`config.mk`:
```
export PLATFORM = asap7
export DESIGN_NAME = seq_divider_flat
export DESIGN_NICKNAME = d
export VERILOG_FILES = /design/src/rtl/seq_divider_if.sv /design/src/rtl/seq_divider.sv /design/src/flat_wrapper.sv
export SDC_FILE = /design/constraint.sdc
export NUM_CORES = 1
export LEC_CHECK = 0
export ABC_AREA = 1
export BUFFER_PORTS_ARGS = -buffer_cell BUFx3_ASAP7_75t_R
export CORE_ASPECT_RATIO = 2
export CORE_UTILIZATION = 39
export CORNER = TC
export DETAILED_ROUTE_END_ITERATION = 8
export SETUP_SLACK_MARGIN = 2.0
export SYNTH_ARGS = -nofsm -noshare
export SYNTH_HDL_FRONTEND = slang
export SYNTH_SLANG_ARGS = --single-unit
```
`constraint.sdc`:
```
# times in ps, capacitances in fF
create_clock -name clock -period 497 [get_ports clock]
set_clock_uncertainty 20 [all_clocks]
set_input_delay 24.85 -clock clock [delete_from_list [all_inputs] [get_ports clock]]
set_output_delay 24.85 -clock clock [all_outputs]
set_load 0.5 [all_outputs]
```
`src/rtl/seq_divider_if.sv`:
```
// Operand/result bundle for the sequential divider.
// master drives operands and the ctrl_DIV start pulse; slave returns
// quotient, remainder, divide-by-zero flag and the one-cycle ready pulse.
interface seq_divider_if #(
    parameter int WIDTH = 32
);
    logic [WIDTH-1:0] data_operandA;
    logic [WIDTH-1:0] data_operandB;
    logic             ctrl_DIV;
    logic [WIDTH-1:0] data_result;
    logic [WIDTH-1:0] data_remainder;
    logic             data_exception;
    logic             data_resultRDY;

    modport master (
        output data_operandA,
        output data_operandB,
        output ctrl_DIV,
        input  data_result,
        input  data_remainder,
        input  data_exception,
        input  data_resultRDY
    );

    modport slave (
        input  data_operandA,
        input  data_operandB,
        input  ctrl_DIV,
        output data_result,
        output data_remainder,
        output data_exception,
        output data_resultRDY
    );
endinterface

```
`src/rtl/seq_divider.sv`:
```
// Multi-cycle signed restoring divider, one quotient bit per cycle.
// Ports: clock, reset (sync, active-high), bus (seq_divider_if.slave):
//   operands A/B and ctrl_DIV start in; quotient, remainder,
//   divide-by-zero flag and one-cycle data_resultRDY pulse out.
module seq_divider #(
    parameter int WIDTH = 32
) (
    input  logic         clock,
    input  logic         reset,
    seq_divider_if.slave bus
);
    localparam int CW = $clog2(WIDTH + 1);

    typedef enum logic [1:0] {
        IDLE,
        RUN,
        DONE
    } state_t;

    state_t           state_q, state_d;
    logic [CW-1:0]    cnt_q, cnt_d;
    logic [WIDTH:0]   p_q, p_d;
    logic [WIDTH-1:0] q_q, q_d;
    logic [WIDTH-1:0] b_q, b_d;
    logic             sgn_q_q, sgn_q_d;
    logic             sgn_r_q, sgn_r_d;
    logic [WIDTH-1:0] result_q, result_d;
    logic [WIDTH-1:0] rem_q, rem_d;
    logic             exc_q, exc_d;
    logic             rdy_q, rdy_d;

    logic [WIDTH:0]   p_sh;
    logic [WIDTH:0]   t;
    logic [WIDTH-1:0] abs_a;
    logic [WIDTH-1:0] abs_b;

    always_comb begin
        state_d  = state_q;
        cnt_d    = cnt_q;
        p_d      = p_q;
        q_d      = q_q;
        b_d      = b_q;
        sgn_q_d  = sgn_q_q;
        sgn_r_d  = sgn_r_q;
        result_d = result_q;
        rem_d    = rem_q;
        exc_d    = exc_q;
        rdy_d    = 1'b0;

        abs_a = bus.data_operandA[WIDTH-1]
              ? (~bus.data_operandA) + WIDTH'(1)
              : bus.data_operandA;
        abs_b = bus.data_operandB[WIDTH-1]
              ? (~bus.data_operandB) + WIDTH'(1)
              : bus.data_operandB;

        // Shift in the next dividend bit, then trial-subtract |B|;
        // t[WIDTH] is the sign of the trial difference.
        p_sh = {p_q[WIDTH-1:0], q_q[WIDTH-1]};
        t    = p_sh + ~{1'b0, b_q} + (WIDTH+1)'(1);

        if (bus.ctrl_DIV) begin
            // A start edge in any state abandons the current divide.
            sgn_q_d = bus.data_operandA[WIDTH-1] ^ bus.data_operandB[WIDTH-1];
            sgn_r_d = bus.data_operandA[WIDTH-1];
            q_d     = abs_a;
            b_d     = abs_b;
            p_d     = '0;
            cnt_d   = '0;
            exc_d   = 1'b0;
            state_d = (bus.data_operandB == '0) ? DONE : RUN;
        end else begin
            unique case (state_q)
                IDLE: begin
                end
                RUN: begin
                    if (!t[WIDTH]) begin
                        p_d = t;
                        q_d = {q_q[WIDTH-2:0], 1'b1};
                    end else begin
                        p_d = p_sh;
                        q_d = {q_q[WIDTH-2:0], 1'b0};
                    end
                    cnt_d = cnt_q + CW'(1);
                    if (cnt_q == CW'(WIDTH - 1)) begin
                        state_d = DONE;
                    end
                end
                DONE: begin
                    // |B| is zero only when the divisor was zero.
                    if (b_q == '0) begin
                        exc_d    = 1'b1;
                        result_d = '0;
                        rem_d    = '0;
                    end else begin
                        result_d = sgn_q_q ? (~q_q) + WIDTH'(1) : q_q;
                        rem_d    = sgn_r_q ? (~p_q[WIDTH-1:0]) + WIDTH'(1)
                                           : p_q[WIDTH-1:0];
                    end
                    rdy_d   = 1'b1;
                    state_d = IDLE;
                end
                default: begin
                    state_d = IDLE;
                end
            endcase
        end
    end

    always_ff @(posedge clock) begin
        if (reset) begin
            state_q  <= IDLE;
            cnt_q    <= '0;
            p_q      <= '0;
            q_q      <= '0;
            b_q      <= '0;
            sgn_q_q  <= 1'b0;
            sgn_r_q  <= 1'b0;
            result_q <= '0;
            rem_q    <= '0;
            exc_q    <= 1'b0;
            rdy_q    <= 1'b0;
        end else begin
            state_q  <= state_d;
            cnt_q    <= cnt_d;
            p_q      <= p_d;
            q_q      <= q_d;
            b_q      <= b_d;
            sgn_q_q  <= sgn_q_d;
            sgn_r_q  <= sgn_r_d;
            result_q <= result_d;
            rem_q    <= rem_d;
            exc_q    <= exc_d;
            rdy_q    <= rdy_d;
        end
    end

    assign bus.data_result    = result_q;
    assign bus.data_remainder = rem_q;
    assign bus.data_exception = exc_q;
    assign bus.data_resultRDY = rdy_q;
endmodule

```
`src/flat_wrapper.sv`:
```
// flat-port wrapper written by rule: the top's interface ports become plain ports
module seq_divider_flat 
#(
    parameter int WIDTH = 32
)
  (clock, reset, bus_data_operandA, bus_data_operandB, bus_ctrl_DIV, bus_data_result, bus_data_remainder, bus_data_exception, bus_data_resultRDY);
  seq_divider_if #(.WIDTH(WIDTH)) bus_i ();
  input  logic clock;
  input  logic reset;
  input wire logic [$bits(bus_i.data_operandA)-1:0] bus_data_operandA;
  input wire logic [$bits(bus_i.data_operandB)-1:0] bus_data_operandB;
  input wire logic [$bits(bus_i.ctrl_DIV)-1:0] bus_ctrl_DIV;
  output wire logic [$bits(bus_i.data_result)-1:0] bus_data_result;
  output wire logic [$bits(bus_i.data_remainder)-1:0] bus_data_remainder;
  output wire logic [$bits(bus_i.data_exception)-1:0] bus_data_exception;
  output wire logic [$bits(bus_i.data_resultRDY)-1:0] bus_data_resultRDY;
  assign bus_i.data_operandA = bus_data_operandA;
  assign bus_i.data_operandB = bus_data_operandB;
  assign bus_i.ctrl_DIV = bus_ctrl_DIV;
  assign bus_data_result = bus_i.data_result;
  assign bus_data_remainder = bus_i.data_remainder;
  assign bus_data_exception = bus_i.data_exception;
  assign bus_data_resultRDY = bus_i.data_resultRDY;
  seq_divider #(.WIDTH(WIDTH)) u_core (.clock(clock), .reset(reset), .bus(bus_i));
endmodule
```
[Yosys cells after proc, flatten, opt, wreduce, memory -nomap -nowiden]
Index checks and enable logic that the tools add are counted.
Word-level totals
  output and inout bits: 66
  flip-flop bits (word level): 172
  logic and storage cells: 53
Cells by class
  eq/ne operators: 5
  reduce and logical (&&, ||, !) cells: 8
  add/sub/neg operators: 7
  bitwise logic cells: 7
  mux-type cells: 15
Operators by type and width (number)
  $mux 32: 9
  $add 32x1->32 const B: 4
  $not 32->32: 4
  $logic_not 32->1: 2
  $add 33x1->33 const B: 1
  $add 33x33->33: 1
  $not 32->33: 1
  $add 6x1->6 const B: 1
  $eq 6x5->1 const B: 1
  $mux 2: 3
  $reduce_and 2->1: 3
  $pmux 2 s2: 1
  $ne 3x2->1 const B: 1
  $eq 2x1->1 const B: 1
  $eq 2x2->1 const B: 1
  $logic_not 2->1: 1
  $mux 1: 2
  $ne 2x2->1 const B: 1
  $reduce_bool 2->1: 1
  $reduce_or 2->1: 1
  $not 1->1: 1
  $xor 1x1->1: 1

[Longest topological paths before layout]
Gate-level depths: netlist (run 1).
  word-level depth: 6
  mapped depth: 17

[Worst setup path after synthesis (run 1)]
OpenSTA, ideal clock, no wires.
  kind: reg-to-reg
  start: register u_core.q_q[31]
  end: register u_core.p_q[22]
  arrival time: 391.4 ps
  buffers on the path: 3
  cell stages (with the launch flop): 18
  library setup time: 21.5 ps
  slack: 64.1 ps
  cell sequence: DFFHQNx1 > BUFx2 > NAND2x1 > INVx1 > FAx1 > INVx1 > NOR2x1 > OAI21x1 > OAI21x1 > NAND2x1 > AOI21x1 > OAI21x1 > AND2x4 > BUFx12f > BUFx12f > NAND2x2 > NAND2x1 > AOI21x1
Between the ends
  longest elaborated chain between the ends: 3
Ends and longest elaborated chain
  start: declaration: RTL line seq_divider.sv:23  | logic [WIDTH-1:0] q_q, q_d;
  start signal: assignment: RTL line seq_divider.sv:127  | q_q <= q_d;
  $add 33x33->33: RTL line seq_divider.sv:60  | t = p_sh + ~{1'b0, b_q} + (WIDTH+1)'(1);
  $add 33x1->33: RTL line seq_divider.sv:60
  $mux 32: RTL line seq_divider.sv:77  | if (!t[WIDTH]) begin
  end signal: assignment: RTL line seq_divider.sv:126  | p_q <= p_d;
  end: declaration: RTL line seq_divider.sv:22  | logic [WIDTH:0] p_q, p_d;
Every way passes these cells.
A chain may end at the register's enable or synchronous reset.

[Final worst setup path (run 1)]
  start: register u_core.b_q[0]
  end: register u_core.p_q[12]
Between the ends
  longest elaborated chain between the ends: 4
Ends and longest elaborated chain
  start: declaration: RTL line seq_divider.sv:24  | logic [WIDTH-1:0] b_q, b_d;
  start signal: assignment: RTL line seq_divider.sv:116  | b_q <= '0;
  start signal: assignment: RTL line seq_divider.sv:128  | b_q <= b_d;
  $not 32->33: RTL line seq_divider.sv:60
  $add 33x33->33: RTL line seq_divider.sv:60
  $add 33x1->33: RTL line seq_divider.sv:60
  $mux 32: RTL line seq_divider.sv:77
Every way passes these cells.

==> results.txt, run 1 <==
Port Buffer Count = 132
Iter 0 DRT Violations = 180
DPL Wire Length = 4800 um
Site Rows = 123
DIE WIDTH = 18.7 um
Relative slew slack = 41.4%
Setup-failing EPs final = 0
RePlAce Congestion = 0.614
Worst-Margin Slew = 188 ps
Worst-Skew Late Latency = 85 ps
Vias per cell = 6.79
Synth area leaders = DFFHQNx1, AOI21x1, NAND2x1
Ant. Diodes = 0
GRT M3 Usage = 28.6%
Outcome = finished clean
CORE AREA = 554 um2
TritonRoute pass-1 iters = 3
Synthesis Warnings = 1
RSZ-0062 raised after global routing = no
Ys async rst share = 0%
CP most frequent cell = AOI21x1
Post-Syn Area = 219 um2
Largest net degree at the start of global routing = 45
Global Route M4 Usage = 1.48%
Setup TNS = 0 ps
Largest area contributor in the netlist = DFFHQNx1
Layer with the highest usage = M3
Max Slew Vio Count = 0
Post-synthesis simple-gate area fraction = 27.4%
Cell count after synthesis = 1,941
Xor and xnor fraction of the mapped netlist area = 8.63%
Crit-path max cell delay = 59 ps
Worst Path Buf+Inv = 3
Critical path, cell by cell = INVx1 > NAND2x1 > INVx1 > FAx1 > OAI21x1 > AOI21x1 > NAND2x1 > AOI21x1 > OAI21x1 > NAND3x2 > NAND2x2 > BUFx6f > AOI21x1 > NAND2x1 > AOI21x1
Clk sinks = 172
Max-Cap Viols = 0
Cells after DPL = 2,259
Largest family of logic cells by synthesized area = compound AO/OA/AOI/OAI gates
I/O pin cnt = 133
Nets = 2,326
Adder-cell area share of the yosys netlist = 0.213%
TritonCTS clock tree = built
Post-route insts no fill = 2,516
Setup CP Type = register to register
Full die area = 665 um2
Hold_sp = bus_data_operandB[26]
Clk pin slew, worst setup/hold paths = 14 ps
Die Ht = 35.5 um
H-tree level count = 4
Fillcell total = 2,963
Final WL = 5910 um
Deepest clock path buffer count = 2
Worst-path maximum fanout = 13
Area delta synth->final = 17.3%
Seq cells post-synth = 172
Hold Violations, Final = 0
Critical-path top delay cell = DFFHQNx1
Top-area cell type share of the netlist area = 22.9%
DRC viols = 0
Pwr/cell area = 4780 mW/mm2
Final ANT Viol Nets = 0
Number of global-route vias before repair = 17.0k
Average wire per standard cell = 2.35 um
Hold Path Class = primary input to register
Worst Setup SP = u_core.b_q[0]
CTS root buffer = BUFx8
Vias after detailed routing = 17.1k
CP top delay family = compound AO/OA/AOI/OAI gates
Required @ worst endpoint = 541 ps
M2 Use GR = 15.5%
First-pass GRT wire length = 8850 um
Complex-gate fraction of the synthesized area = 30.4%
Share of cells above drive strength 1 = 31.6%
Register area share after synthesis = 22.9%
Syn avg cell area = 0.113 um2
Post-synthesis cell type count = 41
Fmax = 2170 MHz
Syn Nets = 2,009
Peak VDD IR = 2.90 mV
Num CTS Buffers = 17
GRT Total Usage = 10.9%
CP endpoint kind = register
Gr ovfl total = 0
Worst path arrival time = 505 ps
Final period demand of the worst path = 461 ps
Initial Utilization = 39.5%
R2r startpoint = u_core.b_q[0]
Post-route clock period utilization = 92.7%
CP startpoint kind = register
Total power draw = 1.23 mW
Lkg Pwr = 241 nW
Synth Flop Type = DFFHQNx1
==> where the power goes <==
part | leakage [nW] | internal (mW) | switching [mW]
clock | 10.9 | 0.282 | 0.184
combinational | 192 | 0.138 | 0.175
sequential | 38.1 | 0.429 | 0.0180
total | 241 | 0.849 | 0.377
==> layer usage <==
layer | part of all wire (%) | wire length (um)
M2 | 26 | 1510
M3 | 63 | 3690
M4 | 4.0 | 237
M5 | 7.8 | 462
M6 | 0 | 0
M7 | 0 | 0
==> area by class of cell <==
type	count	area, um2	area share (%)
sequential	172	50.2	19.5
clock inverter	6	0.787	0.307
timing repair buffer	411	32.9	12.8
tap	246	7.17	2.80
multi-input combinational	1356	146	56.8
clock buffer	25	6.56	2.56
inverter	300	13.2	5.16
==> final timing paths <==
check / end / slack [ps] / cells past startpoint
min: u_core.b_q[26] / 3 / 6
max: u_core.p_q[12] / 36 / 15
min reg2reg: u_core.bus.data_resultRDY / 44 / 1
max reg2reg: u_core.p_q[12] / 36 / 15
==> registers in the layout (all words and copies together), names as in the netlist, 2 cells and up <==
register,flops
u_core.b_q,32
u_core.bus.data_remainder,32
u_core.bus.data_result,32
u_core.cnt_q,6
u_core.p_q,32
u_core.q_q,32
u_core.state_q,2
==> metrics by stage <==
| stage | utilization (%) | hold slack (ps) | worst slack [ps] | area (um2) |
|---|---|---|---|---|
| 2_1_floorplan | - | 11.6 | 64.1 | 219 |
| 4_1_cts | 46.3 | 0.0578 | 39.4 | 256 |
| 6_report | 46.3 | 2.82 | 36.4 | 257 |
| 3_3_place_gp | 42.0 | 31.2 | 51.8 | 233 |
| 5_1_grt | 46.3 | 0.574 | 18.1 | 257 |
| 3_5_place_dp | 42.0 | 31.3 | 45.3 | 233 |
==> synth_stat cells (12+ instances only) <==
library cell  instances
INVx1               296
AOI21x1             227
NAND2x1             223
NOR2x1              174
DFFHQNx1            172
OAI21x1             139
AO21x1              124
BUFx2                84
XOR2x2               78
AND2x2               76
AND3x1               42
OA21x2               37
OR3x1                36
XNOR2x2              32
AO22x1               30
NAND2x2              20
NAND3x1              19
AND4x1               14
BUFx3                14
AO32x1               12
==> worst min-delay path: cells and delay by family <==
kind,cells,cell delay [ps]
compound gates,1,9
xor+xnor,1,22
buf+inv,4,65
==> cell families (layout without fill, tap and decap cells) <==
family / count (synthesis) / in the layout
AO/OA/AOI/OAI: 596 / 596
XOR/XNOR: 117 / 117
adder cells (fa/ha/maj): 3 / 3
buffers and inverters: 413 / 742
flip-flops: 172 / 172
AND/OR/NAND/NOR: 640 / 640
==> cells in the final DEF, fill, tap and decap left out, types with 11 or more instances in the layout <==
master,netlist,layout
AND2x2,76,76
AND3x1,42,42
AND4x1,14,14
AO21x1,124,124
AO22x1,30,30
AO32x1,12,12
AOI21x1,227,227
AOI22x1,11,11
BUFx16f,0,16
BUFx2,84,230
BUFx3,14,181
DFFHQNx1,172,172
INVx1,296,293
NAND2x1,223,223
NAND2x2,20,20
NAND3x1,19,19
NOR2x1,174,174
OA21x2,37,37
OAI21x1,139,139
OR2x2,11,11
OR3x1,36,36
XNOR2x2,32,32
XOR2x2,78,78
==> what timing repair did <==
| action | CTS | global route |
|---|---|---|
| resized for setup | 0 | 0 |
| hold endpoints to repair | 79 | 1 |
| setup buffers | 0 | 0 |
| hold buffers | 225 | 1 |
No activity file was read; power rests on OpenSTA's default activity.
==> run 2: changes to the inputs <==
--- a/config.mk
+++ b/config.mk
@@ -11,6 +11,7 @@
 export CORE_UTILIZATION = 39
 export CORNER = TC
 export DETAILED_ROUTE_END_ITERATION = 8
+export PLACE_DENSITY_LB_ADDON = 0.15
 export SETUP_SLACK_MARGIN = 2.0
 export SYNTH_ARGS = -nofsm -noshare
 export SYNTH_HDL_FRONTEND = slang
==> results.txt, run 2 (synthesized netlist as in run 1, its figures left out) <==
Final period demand of the worst path = 444 ps (-16.5 ps)
Critical-path top delay cell = DFFHQNx1
I/O pin cnt = 133 (unchanged)
Finished Cell Area = 260 um2 (+1.4%)
Vias after detailed routing = 16.9k (-1.4%)
Max-Cap Viols = 0 (unchanged)
Post-route clock period utilization = 89.4% (-3.3 points)
Gr ovfl total = 0 (unchanged)
Ant. Diodes = 0 (unchanged)
Share of cells above drive strength 1 = 32.4% (+0.77 points)
TritonCTS clock tree = built
DPL Wire Length = 4850 um (+0.92%)
RePlAce Congestion = 0.677 (+10%)
Clk sinks = 172 (unchanged)
Largest net degree at the start of global routing = 38 (-16%)
CTS root buffer = BUFx8
Relative slew slack = 44.0% (+2.6 points)
Lkg Pwr = 245 nW (+1.6%)
Port Buffer Count = 132 (unchanged)
CP endpoint kind = register
GRT Total Usage = 11.1% (+0.20 points)
Most frequent cells in the layout = INVx1, BUFx2, AOI21x1
Hold Worst Slack = 6.27 ps (+3.45 ps)
Full die area = 665 um2 (unchanged)
Initial Utilization = 39.5% (unchanged)
Max Slew Vio Count = 0 (unchanged)
Site Rows = 123 (unchanged)
Nets = 2,351 (+1.1%)
CP most frequent cell = NAND2x1
RSZ-0062 raised after global routing = no
CP startpoint kind = register
Worst-Margin Slew = 179 ps (-8.38 ps)
Setup CP Type = register to register
Fmax = 2250 MHz (+3.7%)
Num CTS Buffers = 17 (unchanged)
Worst-path maximum fanout = 19 (+6)
Pwr/cell area = 4940 mW/mm2 (+3.4%)
Area after DPL = 233 um2 (+0.13%)
Iter 0 DRT Violations = 207 (+15%)
Final ANT Viol Nets = 0 (unchanged)
First-pass GRT wire length = 9020 um (+1.9%)
Die Ht = 35.5 um (unchanged)
Outcome = finished clean
Fillcell total = 3,079 (+3.9%)
Deepest clock path buffer count = 2 (unchanged)
Worst path arrival time = 486 ps (-19 ps)
Required @ worst endpoint = 539 ps (-2 ps)
Crit-path max cell delay = 60 ps (about the same)
Peak VDD IR = 3.07 mV (+5.8%)
Vias per cell = 6.63 (-2.4%)
Post-CTS setup buffers = 0 (unchanged)
DIE WIDTH = 18.7 um (unchanged)
Clk pin slew, worst setup/hold paths = 15 ps (about the same)
Worst-Skew Late Latency = 85 ps (about the same)
Total power draw = 1.29 mW (+4.8%)
Number of global-route vias before repair = 17.1k (+0.73%)
H-tree level count = 4 (unchanged)
Average wire per standard cell = 2.34 um (-0.34%)
Final WL = 5950 um (+0.69%)
Commonest non-fill, non-tap cell in the layout = INVx1
CORE AREA = 554 um2 (unchanged)
Setup TNS = 0 ps (unchanged)
TritonRoute pass-1 iters = 4 (+1)
DRC viols = 0 (unchanged)
Hold Violations, Final = 0 (unchanged)
Hold Path Class = primary input to register
Area delta synth->final = 19.0%
Setup-failing EPs final = 0 (unchanged)
Critical path, cell by cell = INVx1 > NAND2x1 > INVx1 > FAx1 > INVx1 > NOR2x1 > OAI21x1 > OAI21x1 > NAND2x1 > AOI21x1 > OAI21x1 > AND2x4 > NAND2x1 > NAND2x1 > AOI21x1
[run 2: repair_timing]
action                                 CTS  global route
gates resized for setup                  0             0
endpoints found under the hold margin   69             0
hold buffers                           247             0
[run 2: path summary, 6_finish.rpt]
check | endpoint | cells past startpoint | from | slack, ps
max reg2reg | u_core.p_q[19] | 15 | u_core.b_q[0] | 53
min reg2reg | u_core.bus.data_exception | 2 | u_core.bus.data_exception | 46
min | u_core.q_q[17] | 6 | bus_data_operandA[17] | 6
max | u_core.p_q[19] | 15 | u_core.b_q[0] | 53
[run 2: critical path: cells and delay by family, from the launching register on]
kind | cells | cell delay [ps]
AOI/OAI and AO/OA | 5 | 86
adders and majority gates | 1 | 41
and+or+nand+nor | 6 | 148
DFF | 1 | 60
buffers and inverters | 3 | 57
[run 2: layout make-up]
type,count,area [um2],share of cell area [%]
Tap cell,246,7.17,2.76
Inverter,300,13.2,5.09
Timing Repair Buffer,436,34.7,13.3
Clock inverter,10,2.25,0.863
Clock buffer,22,6.94,2.67
Multi-Input combinational cell,1356,146,56.0
Sequential cell,172,50.2,19.3
[run 2: report_power, final]
group / leakage [nW] / internal, mW / switching [mW] / total (mW)
clock network: 12.6 / 0.315 / 0.209 / 0.525
logic: 194 / 0.140 / 0.174 / 0.314
registers: 38.1 / 0.428 / 0.0184 / 0.446
total: 245 / 0.883 / 0.402 / 1.29
[run 2: metal layers]
layer | vias to the layer above | track usage, % | routed length, um
M6 | 4 | 0.00959 | 0
M7 | - | 0.224 | 22
M4 | 158 | 1.56 | 203
M3 | 494 | 29.6 | 3790
M1 | 6944 | - | -
M2 | 9251 | 16.2 | 1570
M5 | 4 | 4.76 | 358
[run 2: metrics by stage]
step	worst slack [ps]	utilization (%)	instances
after floorplan	64.1	-	1941
after global placement	64.8	42.1	2263
after detailed placement	63.6	42.1	2263
after CTS	58.5	47.0	2542
after global routing	24.6	47.0	2542
final	52.9	47.0	2542
==> run 3: changes to the inputs <==
--- a/config.mk
+++ b/config.mk
@@ -10,6 +10,7 @@
 export CORE_ASPECT_RATIO = 2
 export CORE_UTILIZATION = 39
 export CORNER = TC
+export CTS_BUF_LIST = BUFx16f_ASAP7_75t_R
 export DETAILED_ROUTE_END_ITERATION = 8
 export PLACE_DENSITY_LB_ADDON = 0.15
 export SETUP_SLACK_MARGIN = 2.0
==> results.txt, run 3 (synthesized netlist as in run 1, its figures left out) <==
Outcome = finished clean
Num CTS Buffers = 17 (unchanged)
Logic pwr share = 24.3% (-0.2 points)
Vias after detailed routing = 16.6k (-1.3%)
Commonest non-fill, non-tap cell in the layout = INVx1
Max Slew Vio Count = 0 (unchanged)
Net Sw Power = 0.400 mW (-0.39%)
I/O pin cnt = 133 (unchanged)
CP endpoint kind = register
Clk sinks = 172 (unchanged)
Critical path, cell by cell = INVx1 > NAND2x1 > INVx1 > FAx1 > INVx1 > NOR2x1 > OAI21x1 > OAI21x1 > NAND2x1 > AOI21x1 > OAI21x1 > AND2x4 > NAND2x1 > NAND2x1 > AOI21x1
Final period demand of the worst path = 446 ps (+1.79 ps)
Max-Cap Viols = 0 (unchanged)
RR Endpoint = u_core.p_q[19]
First-pass GRT wire length = 8930 um (-0.99%)
Hold Path Class = primary input to register
Critical-path top delay cell = DFFHQNx1
Setup CP Type = register to register
Full die area = 665 um2 (unchanged)
Crit-path max cell delay = 59 ps (about the same)
Required @ worst endpoint = 521 ps (-18 ps)
Hold Violations, Final = 0 (unchanged)
Worst-path maximum fanout = 19 (unchanged)
Most frequent cells in the layout = INVx1, AOI21x1, NAND2x1
Setup TNS = 0 ps (unchanged)
CP startpoint kind = register
Clock share of power = 40.1% (-0.7 points)
CP most frequent cell = NAND2x1
Worst-Margin Slew = 178 ps (-0.808 ps)
Sw frac = 32.0% (+0.71 points)
Clk pin slew, worst setup/hold paths = 21 ps (+6 ps)
Pwr/cell area = 4910 mW/mm2 (-0.65%)
DIE WIDTH = 18.7 um (unchanged)
WL M2 = 1580 um (+0.89%)
RePlAce Congestion = 0.677 (unchanged)
Fmax = 2240 MHz (-0.40%)
Hold Crit Endpoint = u_core.q_q[7]
Final ANT Viol Nets = 0 (unchanged)
Hold_sp = bus_data_operandA[7]
Fillcell total = 3,074 (-0.16%)
Number of global-route vias before repair = 16.7k (-2.2%)
Register area = 50.2 um2 (unchanged)
Peak VDD IR = 3.42 mV (+11%)
Post-route clock period utilization = 89.7% (+0.36 points)
CP top delay family = simple AND/OR/NAND/NOR gates
Number of cells on the worst hold path = 5 (-1)
R2r startpoint = u_core.b_q[0]
H-tree level count = 4 (unchanged)
FF-to-FF path depth = 15 (unchanged)
P_int = 0.851 mW (-3.6%)
DPL Wire Length = 4850 um (unchanged)
Average wire per standard cell = 2.38 um (+1.9%)
Final WL = 5910 um (-0.72%)
DRC viols = 0 (unchanged)
Deepest clock path buffer count = 2 (unchanged)
Site Rows = 123 (unchanged)
Worst-Skew Late Latency = 68 ps (-17 ps)
WL M3 = 3760 um (-0.90%)
Initial Utilization = 39.5% (unchanged)
CTS root buffer = BUFx16f
Part of the power in registers = 35.7% (+1.0 points)
TritonCTS clock tree = built
Vias per cell = 6.72 (+1.3%)
Nets = 2,286 (-2.8%)
Die Ht = 35.5 um (unchanged)
Largest net degree at the start of global routing = 38 (unchanged)
Worst Path Buf+Inv = 3 (unchanged)
Share of cells above drive strength 1 = 30.4% (-2.0 points)
CORE AREA = 554 um2 (unchanged)
Relative slew slack = 44.3% (+0.25 points)
Ant. Diodes = 0 (unchanged)
Iter 0 DRT Violations = 197 (-4.8%)
Area of the multi-input gates = 146 um2 (unchanged)
M4 WL = 190 um (-6.4%)
RSZ-0062 raised after global routing = no
Area delta synth->final = 16.6%
Setup-failing EPs final = 0 (unchanged)
Lkg Pwr = 239 nW (-2.2%)
Port Buffer Count = 132 (unchanged)
Post-layout util = 46.0% (-0.93 points)
GRT Total Usage = 11.0% (-0.10 points)
Gr ovfl total = 0 (unchanged)
Reg-to-reg setup timing slack = 51 ps (-2 ps)
TritonRoute pass-1 iters = 4 (unchanged)
Worst path arrival time = 470 ps (-16 ps)
==> run 3: metal layers <==
metal / GRT usage [%] / vias up / share of wire (%)
M1: - / 6814 / -
M2: 16.2 / 9150 / 27
M3: 29.2 / 518 / 64
M4: 1.55 / 149 / 3.2
M5: 4.63 / 4 / 5.9
M6: 0.00959 / 4 / 0
M7: 0.224 / - / 0.37
==> run 3: how the worst max path moves through the flow <==
stage,depth (start not counted),from,endpoint
floorplan,17,u_core.q_q[31],u_core.p_q[22]
global placement,15,u_core.b_q[0],u_core.p_q[19]
detailed placement,15,u_core.b_q[0],u_core.p_q[19]
CTS,15,u_core.b_q[0],u_core.p_q[21]
global route,15,u_core.b_q[0],u_core.p_q[19]
finish,15,u_core.b_q[0],u_core.p_q[19]
==> run 3: worst min-delay path, stage by stage <==
cell and delay [ps]:
BUFx2 13, BUFx3 16, BUFx2 18, NAND2x1 8, AO32x1 23
==> run 3: what timing repair did <==
action | CTS | global route
setup buffers | 0 | 0
hold buffers | 182 | 0
hold endpoints to repair | 63 | 0
gates resized for setup | 0 | 0
==> run 3: layout make-up <==
class	instances	area share (%)
Inverter	300	5.19
Clock inverter	12	0.926
Clock buffer	20	2.52
Multi-Input combinational cell	1356	57.1
Tap cell	246	2.81
Sequential cell	172	19.7
Timing Repair Buffer	371	11.8
==> run 3: through the flow <==
stage                     cells  power [mW]  setup slack, ps  hold slack (ps)  cell area (um2)
after floorplan            1941       0.683             64.1             11.6              219
after detailed placement   2263       0.736             63.6             31.3              233
after global placement     2263       0.735             64.8             31.5              233
after CTS                  2477        1.26             45.4            0.280              255
final                      2477        1.25             51.1             1.51              255
after global routing       2477        1.28             23.8             3.11              255
==> run 3: power by group through the flow <==
stage	Sequential, mW	Combinational [mW]	Clock [mW]
2_1_floorplan	0.453	0.230	0
3_3_place_gp	0.459	0.276	0
3_5_place_dp	0.459	0.276	0
4_1_cts	0.447	0.304	0.505
5_1_grt	0.447	0.317	0.519
6_report	0.446	0.304	0.502
